$ cat src/rtl/fp_mult_arbiter.sv
// fp_mult_arbiter: shares one pipelined single-precision multiplier among
// N_REQ requesters. Round-robin grant (one per cycle), requester ID carried
// through a tag pipe alongside the multiplier, one-hot response strobe.
// Optional statistics outputs are enabled by defining FPMA_STATS_EN.
// fp_mult (below) is the shared multiplier: truncating IEEE-754 single
// multiply, subnormals flushed to +0, registered operands and result.

module fp_mult_arbiter #(
  parameter int N_REQ    = 4,   // 2..16
  parameter int MULT_LAT = 1,   // >= 1
  localparam int IDW     = $clog2(N_REQ)
) (
  input  logic                 clk,
  input  logic                 rst,
  input  logic                 hold,
  input  logic [N_REQ-1:0]     req_valid,
  output logic [N_REQ-1:0]     req_ready,
  input  logic [N_REQ*32-1:0]  req_a,
  input  logic [N_REQ*32-1:0]  req_b,
  output logic [N_REQ-1:0]     rsp_valid,
  output logic [31:0]          rsp_result,
  output logic [IDW-1:0]       rsp_id,
  output logic                 busy
`ifdef FPMA_STATS_EN
  ,
  output logic [31:0]          stat_ops,
  output logic [31:0]          stat_conflict
`endif
);

  logic [IDW-1:0] ptr;
  logic [IDW-1:0] grant;
  logic [IDW-1:0] ptr_next;
  logic           found;
  logic           transfer;
  logic [31:0]    sel_a;
  logic [31:0]    sel_b;
  logic [31:0]    mult_result;
  logic           mult_rst;

  logic           tag_valid [MULT_LAT+1];
  logic [IDW-1:0] tag_id    [MULT_LAT+1];
  logic           in_flight;

  function automatic int wrap_idx(input int i);
    return (i >= N_REQ) ? i - N_REQ : i;
  endfunction

  function automatic logic [N_REQ-1:0] onehot(input logic [IDW-1:0] id);
    logic [N_REQ-1:0] v;
    v     = '0;
    v[id] = 1'b1;
    return v;
  endfunction

  // Round-robin search: first valid requester at or after ptr, wrapping.
  always_comb begin
    // NOTE: defaults first so every path assigns every output (no latch).
    grant = '0;
    found = 1'b0;
    for (int off = 0; off < N_REQ; off++) begin
      if (!found && req_valid[wrap_idx(int'(ptr) + off)]) begin
        found = 1'b1;
        grant = IDW'(wrap_idx(int'(ptr) + off));
      end
    end
  end

  // A grant is only offered out of reset, not on hold, with someone asking;
  // the search then always lands on a valid requester, so offer == transfer.
  assign transfer  = rst && !hold && found;
  assign req_ready = transfer ? onehot(grant) : '0;
  assign ptr_next  = (int'(grant) == N_REQ - 1) ? '0 : grant + 1'b1;
  assign sel_a     = req_a[32*grant +: 32];
  assign sel_b     = req_b[32*grant +: 32];
  assign mult_rst  = ~rst;

  // Pointer and ID tag pipe; the tag pipe runs in lockstep with the multiplier.
  always_ff @(posedge clk or negedge rst) begin
    if (!rst) begin
      ptr <= '0;
      // NOTE: tag stages are reset, not just their data, so ops in flight
      // at reset are dropped and never raise rsp_valid.
      for (int i = 0; i <= MULT_LAT; i++) begin
        tag_valid[i] <= 1'b0;
        tag_id[i]    <= '0;
      end
      busy <= 1'b0;
    end else begin
      if (transfer) ptr <= ptr_next;
      tag_valid[0] <= transfer;
      tag_id[0]    <= grant;
      for (int i = 1; i <= MULT_LAT; i++) begin
        tag_valid[i] <= tag_valid[i-1];
        tag_id[i]    <= tag_id[i-1];
      end
      busy <= transfer | in_flight;
    end
  end

  // Stages 0..MULT_LAT-1 are the ones that stay in the pipe after this edge.
  always_comb begin
    in_flight = 1'b0;
    for (int i = 0; i < MULT_LAT; i++) in_flight = in_flight | tag_valid[i];
  end

  // Response register: strobe one-hot, data holds when nothing returns.
  always_ff @(posedge clk or negedge rst) begin
    if (!rst) begin
      rsp_valid  <= '0;
      rsp_result <= '0;
      rsp_id     <= '0;
    end else begin
      rsp_valid <= tag_valid[MULT_LAT] ? onehot(tag_id[MULT_LAT]) : '0;
      if (tag_valid[MULT_LAT]) begin
        rsp_result <= mult_result;
        rsp_id     <= tag_id[MULT_LAT];
      end
    end
  end

  fp_mult #(.LAT(MULT_LAT)) u_fp_mult (
    .clk    (clk),
    .rst    (mult_rst),
    .load   (transfer),
    .a      (sel_a),
    .b      (sel_b),
    .result (mult_result)
  );

`ifdef FPMA_STATS_EN
  int n_valid;

  // Count of requesters asking this cycle, for conflict statistics.
  always_comb begin
    n_valid = 0;
    for (int i = 0; i < N_REQ; i++) n_valid = n_valid + int'(req_valid[i]);
  end

  // Transfer and conflict counters, free-running modulo 2^32.
  always_ff @(posedge clk or negedge rst) begin
    if (!rst) begin
      stat_ops      <= '0;
      stat_conflict <= '0;
    end else begin
      if (transfer) stat_ops <= stat_ops + 32'd1;
      if (!hold && n_valid >= 2) stat_conflict <= stat_conflict + 32'd1;
    end
  end
`endif

endmodule

// Shared multiplier: operand regs m/q load on 'load', result appears LAT
// edges after the operand edge. Active-high asynchronous reset.
module fp_mult #(
  parameter int LAT = 1
) (
  input  logic        clk,
  input  logic        rst,
  input  logic        load,
  input  logic [31:0] a,
  input  logic [31:0] b,
  output logic [31:0] result
);

  logic [31:0] m;
  logic [31:0] q;
  logic [31:0] prod;
  logic [31:0] stage [LAT];

  // Truncating single multiply. NaN in, or inf*0, gives the canonical NaN;
  // zero/subnormal operands and underflow give +0; overflow gives +-inf.
  function automatic logic [31:0] fmul(input logic [31:0] x, input logic [31:0] y);
    logic              sgn;
    logic              x_zero, y_zero, x_inf, y_inf, x_nan, y_nan;
    logic [47:0]       p;
    logic signed [9:0] e;
    logic [22:0]       frac;
    sgn    = x[31] ^ y[31];
    x_zero = (x[30:23] == 8'h00);
    y_zero = (y[30:23] == 8'h00);
    x_inf  = (x[30:23] == 8'hFF) && (x[22:0] == '0);
    y_inf  = (y[30:23] == 8'hFF) && (y[22:0] == '0);
    x_nan  = (x[30:23] == 8'hFF) && (x[22:0] != '0);
    y_nan  = (y[30:23] == 8'hFF) && (y[22:0] != '0);
    p      = 48'({1'b1, x[22:0]}) * 48'({1'b1, y[22:0]});
    e      = $signed({2'b00, x[30:23]}) + $signed({2'b00, y[30:23]})
           + $signed({9'd0, p[47]}) - 10'sd127;
    frac   = p[47] ? p[46:24] : p[45:23];
    if (x_nan || y_nan || (x_inf && y_zero) || (y_inf && x_zero))
      return 32'h7FC0_0000;
    else if (x_inf || y_inf)
      return {sgn, 8'hFF, 23'd0};
    else if (x_zero || y_zero)
      return 32'h0000_0000;
    else if (e >= 10'sd255)
      return {sgn, 8'hFF, 23'd0};
    else if (e <= 10'sd0)
      return 32'h0000_0000;
    else
      return {sgn, e[7:0], frac};
  endfunction

  // Operand registers hold between issues.
  always_ff @(posedge clk or posedge rst) begin
    if (rst) begin
      m <= '0;
      q <= '0;
    end else if (load) begin
      m <= a;
      q <= b;
    end
  end

  // Combinational product of the registered operands.
  always_comb prod = fmul(m, q);

  // Result pipe; the last stage is the result register.
  always_ff @(posedge clk or posedge rst) begin
    if (rst) begin
      for (int i = 0; i < LAT; i++) stage[i] <= '0;
    end else begin
      stage[0] <= prod;
      for (int i = 1; i < LAT; i++) stage[i] <= stage[i-1];
    end
  end

  assign result = stage[LAT-1];

endmodule

$ cat config.mk
export PLATFORM = ihp-sg13g2
export DESIGN_NAME = fp_mult_arbiter
export DESIGN_NICKNAME = d
export VERILOG_FILES = /design/src/rtl/fp_mult_arbiter.sv
export SDC_FILE = /design/constraint.sdc
export NUM_CORES = 2
export LEC_CHECK = 0
export BUFFER_PORTS_ARGS = -buffer_cell sg13g2_buf_2
export CORE_MARGIN = 22
export CORE_UTILIZATION = 50
export CTS_CLUSTER_SIZE = 4
export DETAILED_ROUTE_END_ITERATION = 8
export GPL_ROUTABILITY_DRIVEN = 0
export PLACE_DENSITY_LB_ADDON = 0.3
export SLEW_MARGIN = 25
export SYNTH_ARGS = -nofsm -noshare
export SYNTH_HDL_FRONTEND = slang
export SYNTH_SLANG_ARGS = --single-unit
$ cat constraint.sdc
create_clock -name clk -period 8.8 [get_ports clk]
set_input_delay 1.76 -clock clk [delete_from_list [all_inputs] [get_ports clk]]
set_output_delay 1.76 -clock clk [all_outputs]
set_load 0.01 [all_outputs]
==> Word level (Yosys, flattened, before mapping) <==
Index checks and enable logic that the tools add are counted.
{ "word_totals": {"out_inout_bits": 43, "ff_bits": 143, "input_bits": 263} }
{ "classes": {"reduce_logical": 28, "mux": 37, "n_shift": 2, "eq_ne": 3, "n_lt_le_gt_ge": 14, "add_sub_neg": 11, "bitwise_logic": 2, "n_mul": 1} }
{ "op_table": {"columns": ["op", "count"], "rows": [
  ["32-bit 2-to-1 mux", 9],
  ["128-bit by 8-bit variable part select with 32-bit output", 2],
  ["32-bit by 4-bit less-than comparator with 1-bit output (second input constant)", 4],
  ["24-bit by 24-bit multiplier with 48-bit output", 1],
  ["23-bit logical NOT", 2],
  ["23-bit nonzero test", 2],
  ["23-bit 2-to-1 mux", 1],
  ["8-bit equality test (second input constant)", 2],
  ["8-bit logical NOT", 2],
  ["1-bit 2-to-1 mux", 14],
  ["1-bit logical AND", 13],
  ["3-bit by 3-bit subtractor with 4-bit output (second input constant)", 3],
  ["10-bit by 2-bit adder with 10-bit output", 1],
  ["10-bit by 9-bit greater-or-equal comparator with 1-bit output (second input constant)", 1],
  ["10-bit by 1-bit <= comparator with 1-bit output (second input constant)", 1],
  ["2-bit 2-to-1 mux", 5],
  ["10-bit by 8-bit subtractor with 10-bit output (second input constant)", 1],
  ["8-bit by 8-bit adder with 9-bit output", 1],
  ["3-bit greater-or-equal comparator (second input constant)", 3],
  ["1-bit binary-select mux with 2-bit select", 4],
  ["4-bit 2-to-1 mux", 2],
  ["2-bit by 2-bit adder with 3-bit output (second input constant)", 2],
  ["2-bit by 3-bit less-than comparator with 1-bit output (second input constant)", 2],
  ["1-bit logical OR", 5],
  ["other kinds (10)", 15]
]} }

==> Longest topological paths before layout <==
{ "logic_depth": {"word_depth": 20, "ltp_mapped": 40} }

==> By module <==
Synthesis repeated with hierarchy kept, for this count alone.
{ "hier_totals": {"hier_cells": 5760, "area_unflattened_um2": 67019.2} }
{ "by_module_without_submodules": {"columns": ["module", "cells_each", "instances", "seq_area_each_um2", "area_per_inst_um2"], "rows": [
  ["fp_mult", 5561, 1, 4702.9, 60993.6],
  ["fp_mult_arbiter", 199, 1, 2302.5, 6025.6]
]} }

==> Worst setup path after synthesis <==
No wires, ideal clock.
{ "synth_timing": {"path_kind": "input port to output port", "from": "input req_valid[1]", "to": "output req_ready[0]", "arrival_ns": 2.882, "cell_stages": 10, "setup_slack_ns": 4.158, "n_path_buf": 4, "cell_sequence": "buf_1 > a21oi_1 > nand2b_1 > a21o_1 > o21ai_1 > buf_1 > buf_1 > buf_1 > inv_1 > nor3_1"} }
{ "synth_between": {"elab_chain_cells": 18, "word_cells_on_any_way": 33, "classes_between": "order compare (2); mux (23); reduce/logical (8)"} }
{ "synth_lines": {"columns": ["item", "line", "source"], "rows": [
  ["start: declaration", "16", "input logic [N_REQ-1:0] req_valid,"],
  ["1-bit binary-select mux with 2-bit select", "62", "if (!found && req_valid[wrap_idx(int'(ptr) + off)]) begin"],
  ["1-bit 2-to-1 mux (implied by the code) (2 in a row)", "62", null],
  ["1-bit 2-to-1 mux", "62", null],
  ["1-bit logical NOT", "62", null],
  ["1-bit logical AND", "62", null],
  ["1-bit 2-to-1 mux", "62", null],
  ["1-bit logical NOT", "62", null],
  ["1-bit logical AND", "62", null],
  ["(+2 left out)", null, null],
  ["1-bit logical AND", "62", null],
  ["2-bit 2-to-1 mux *", "62", null],
  ["via grant[1]", "32", "logic [IDW-1:0] grant;"],
  ["2-bit by 3-bit less-than comparator with 1-bit output (implied by the code) or 2-bit by 1-bit greater-or-equal comparator with 1-bit output (tied branches)", "52", "v[id] = 1'b1;"],
  ["1-bit logical AND (implied by the code)", "52", null],
  ["1-bit 2-to-1 mux (implied by the code)", "52", null],
  ["1-bit demux with 2-bit select *", "52", null],
  ["4-bit 2-to-1 mux *", "72", "assign req_ready = transfer ? onehot(grant) : '0;"],
  ["end: declaration", "17", "output logic [N_REQ-1:0] req_ready,"]
]} }
The timed path passes the listed nets; every way through them passes the cells marked *. The select of a mux whose other input is x is not followed.

==> Worst setup path after layout <==
{ "layout_timing": {"from": "register u_fp_mult.m[2]", "to": "register u_fp_mult.stage (netlist bit u_fp_mult.result[28])"} }
{ "layout_between": {"elab_chain_cells": 9, "word_cells_on_any_way": 19, "classes_between": "add/sub (2); mul (1); order compare (2); mux (5); reduce/logical (9)"} }
{ "layout_lines": {"columns": ["item", "line", "source"], "rows": [
  ["start: declaration", "167", "logic [31:0] m;"],
  ["start signal: assignment", "208", "m <= '0;"],
  ["start signal: assignment", "211", "m <= a;"],
  ["24-bit by 24-bit multiplier with 48-bit output", "187", "p = 48'({1'b1, x[22:0]}) * 48'({1'b1, y[22:0]});"],
  ["10-bit by 2-bit adder with 10-bit output", "189", "+ $signed({9'd0, p[47]}) - 10'sd127;"],
  ["10-bit by 8-bit subtractor with 10-bit output", "189", null],
  ["10-bit by 1-bit <= comparator with 1-bit output", "199", "else if (e <= 10'sd0)"],
  ["32-bit 2-to-1 mux", "199", null],
  ["32-bit 2-to-1 mux", "197", "else if (e >= 10'sd255)"],
  ["32-bit 2-to-1 mux", "195", "else if (x_zero || y_zero)"],
  ["32-bit 2-to-1 mux", "193", "else if (x_inf || y_inf)"],
  ["32-bit 2-to-1 mux *", "191", "if (x_nan || y_nan || (x_inf && y_zero) || (y_inf && x_zero))"],
  ["via u_fp_mult.prod[28]", "169", "logic [31:0] prod;"],
  ["end: declaration", "170", "logic [31:0] stage [LAT];"]
]} }
The timed path passes the listed nets; every way through them passes the cells marked *.
A chain may end at the register's enable or synchronous reset.

==> impl_results.md <==
- Status: finished with violations
- Failing checks: fanout limit
- Mux cell area share after synthesis: 6.99%
- Worst reg2reg endpoint: u_fp_mult.result[28]
- Peak per-stage delay on the critical path: 0.45 ns
- Global-route wire length before repair: 246000 um
- Routed wl Metal4: 9570 um
- Fin. max-slew vios: 0
- Ys Warns: 1
- Drt pass-1 iters: 8
- Clock sink total: 143
- Simple-gate share of the synthesized area: 28.7%
- Area Overhead vs Synth: 1.13%
- CTS tree: done
- FF-to-FF Start: u_fp_mult.m[2]
- Number of global-route vias before repair: 36.2k
- Fmax: 0.147 GHz
- Pin count of the biggest net entering global routing: 17
- Proportion of layout cells with a drive suffix above 1: 7.07%
- Rows: 96
- Remaining DRCs: 0
- Fin. Hold Viols: 0
- Final worst path period need: 6.79 ns
- Metal3 WL post-DR: 73200 um
- Syn Inst Count: 5578
- Grt total ovfl: 0
- Clk_skew: 0.0376 ns
- Clk root buf: buf_16
- Die width: 408 um
- WL Metal2: 79000 um
- Slowest cell on the critical path: a221oi_1
- Required time of the worst setup path: 8.98 ns
- Worst reg-to-reg path cell count: 34
- CP endpoint kind: flop
- Worst-margin pin slew: 0.663 ns
- Nets: 6066
- Core area: 0.132 mm^2
- MaxCap Viol Count: 0
- Worst slew margin: 73.6%
- Finished Layout Cells: 5816
- # setup viols final: 0
- Prevailing post-synth register cell: dfrbpq_1
- Final WL: 162000 um
- CP endpoint: u_fp_mult.result[28]
- RSZ-0062 raised after global routing: false
- Utilization after layout: 50.8%
- # hold bufs at CTS: 0
- Total GRT Usage: 12.2%
- Initial antenna violation count: 0
- Synth Area per Inst: 11.9 um^2
- Hold WC Path Type: flop to flop
- Placed Cells incl. Taps: 5752
- Post-Syn Area: 0.0663 mm^2
- Compound-gate portion of the synthesized area: 19.7%
- Post-route setup TNS: 0 ns
- XOR/XNOR Fraction of Synth Area: 21.5%
- Num ports: 306
- Setup CP Type: flop to flop
- Netlist cell types: 42
- Initial Util: 50.2%
- Full die area: 0.167 mm^2
- Syn nets: 5841
- Post-CTS setup buffers: 0
- # resized after CTS: 0
- CP Max Fanout: 8
- Via count: 38.6k
- Vias/cell: 6.64
- Post-DP HPWL: 136000 um
- CP most frequent cell: o21ai_1
- Crit path DAT: 6.97 ns
- Sequential cell area fraction in the yosys report: 10.6%
- Die Span Y: 408 um
- Initial DRC Count: 2422
- Ant diodes: 0
- Yosys reg bits: 143
- Final ANT Viol Nets: 0
- Top layer used by detailed routing: Metal5
- Tap Count: 0
- Critical path launch point type: flop
- Total CTS buffers: 49
- Worst Setup SP: u_fp_mult.m[2]
- Max-fanout violation count: 1
- Clk slew on worst S/H paths: 0.02 ns
- FF-to-FF setup slack: 2.01 ns
- Final period util: 77.2%
- Port buffer count: 305
- Post-DR wirelength/cell: 27.9 um
- Largest family of logic cells by synthesized area: simple AND/OR/NAND/NOR gates
- Clk Latency, worst-skew pair: 0.32 ns
- CTS max path bufs: 3
- CTS H-tree depth: 5
-- cell type report --
class	instances	area, um^2
clock inverters	15	81.6
inverters	136	744
clock buffers	49	2220
multi-input cells	4717	51000
fillers	8145	65000
flip-flops and latches	143	7010
repair buffers	756	6040
-- per-layer routing --
metal / up-vias / global-route usage (%)
Metal5: - / 0.0204
Metal1: 19403 / -
Metal2: 17799 / 29.5
Metal3: 1368 / 20.1
Metal4: 24 / 0.167
-- worst max-delay path, delay by kind of cell (launching register included) --
family / cells / cell delay (ns)
AO/OA/AOI/OAI: 13 / 2.76
multiplexers: 1 / 0.17
XOR/XNOR: 7 / 1.22
buffers and inverters: 5 / 1.02
AND/OR/NAND/NOR: 8 / 1.19
flip-flops: 1 / 0.32
-- worst min path at each step --
stage	slack (ns)	depth (start not counted)	end	startpoint
CTS	0.19	0	tag_id[0]	tag_id[2]
finish	0.19	0	tag_id[0]	tag_id[2]
global placement	0.18	0	tag_id[0]	tag_id[2]
floorplan	0.18	0	tag_id[0]	tag_id[2]
global route	0.19	0	tag_id[1]	tag_id[3]
detailed placement	0.18	0	tag_id[0]	tag_id[2]
-- per-stage QoR --
stage / hold WS (ns) / instance area [um^2] / setup WS, ns
floorplan: 0.184 / 66300 / 4.16
global placement: 0.184 / 64700 / 2.28
detailed placement: 0.184 / 64700 / 2.12
CTS: 0.190 / 67100 / 2.13
global route: 0.193 / 67100 / 1.56
finish: 0.189 / 67100 / 2.01
-- state kept, by name, summed over array words and instances (netlist names) --
| register | flops |
|---|---|
| u_fp_mult.result | 32 |
| u_fp_mult.m | 32 |
| rsp_valid | 4 |
| in_flight | 1 |
| u_fp_mult.q | 32 |
| rsp_result | 32 |
| busy | 1 |
| ptr | 2 |
| tag_valid | 1 |
| tag_id | 4 |
| rsp_id | 2 |
-- cells in the mapped netlist, drive strengths merged, types with 90 or more instances --
cell type / n / area [um^2]
a21o: 127 / 1620
a21oi: 357 / 3320
a22oi: 150 / 1630
and2: 144 / 1310
buf: 582 / 7600
dfrbpq: 143 / 7010
inv: 136 / 744
mux2: 121 / 2200
nand2: 883 / 6460
nand2b: 125 / 1140
nand3: 134 / 1220
nand4: 126 / 1370
nor2: 389 / 2830
nor3: 90 / 860
o21ai: 605 / 5490
or2: 107 / 971
xnor2: 712 / 10300
xor2: 268 / 3890
-- placed cells by master, fill, tap and decap left out, types with 143 or more instances in the layout --
master | netlist | layout
nand2_1 | 869 | 869
xnor2_1 | 712 | 712
o21ai_1 | 605 | 605
buf_1 | 274 | 451
nor2_1 | 386 | 386
a21oi_1 | 342 | 342
buf_2 | 97 | 305
xor2_1 | 268 | 268
a22oi_1 | 150 | 150
inv_1 | 134 | 149
and2_1 | 143 | 143
dfrbpq_1 | 143 | 143
-- kinds of logic after synthesis --
kind of cell,Yosys count
XOR/XNOR,980
flip-flops,143
buffers and inverters,718
AO/OA/AOI/OAI,1310
multiplexers,185
AND/OR/NAND/NOR,2242
Power is not shown: default switching activity piles up to over one toggle a cycle in this logic, so the estimate is an artifact.
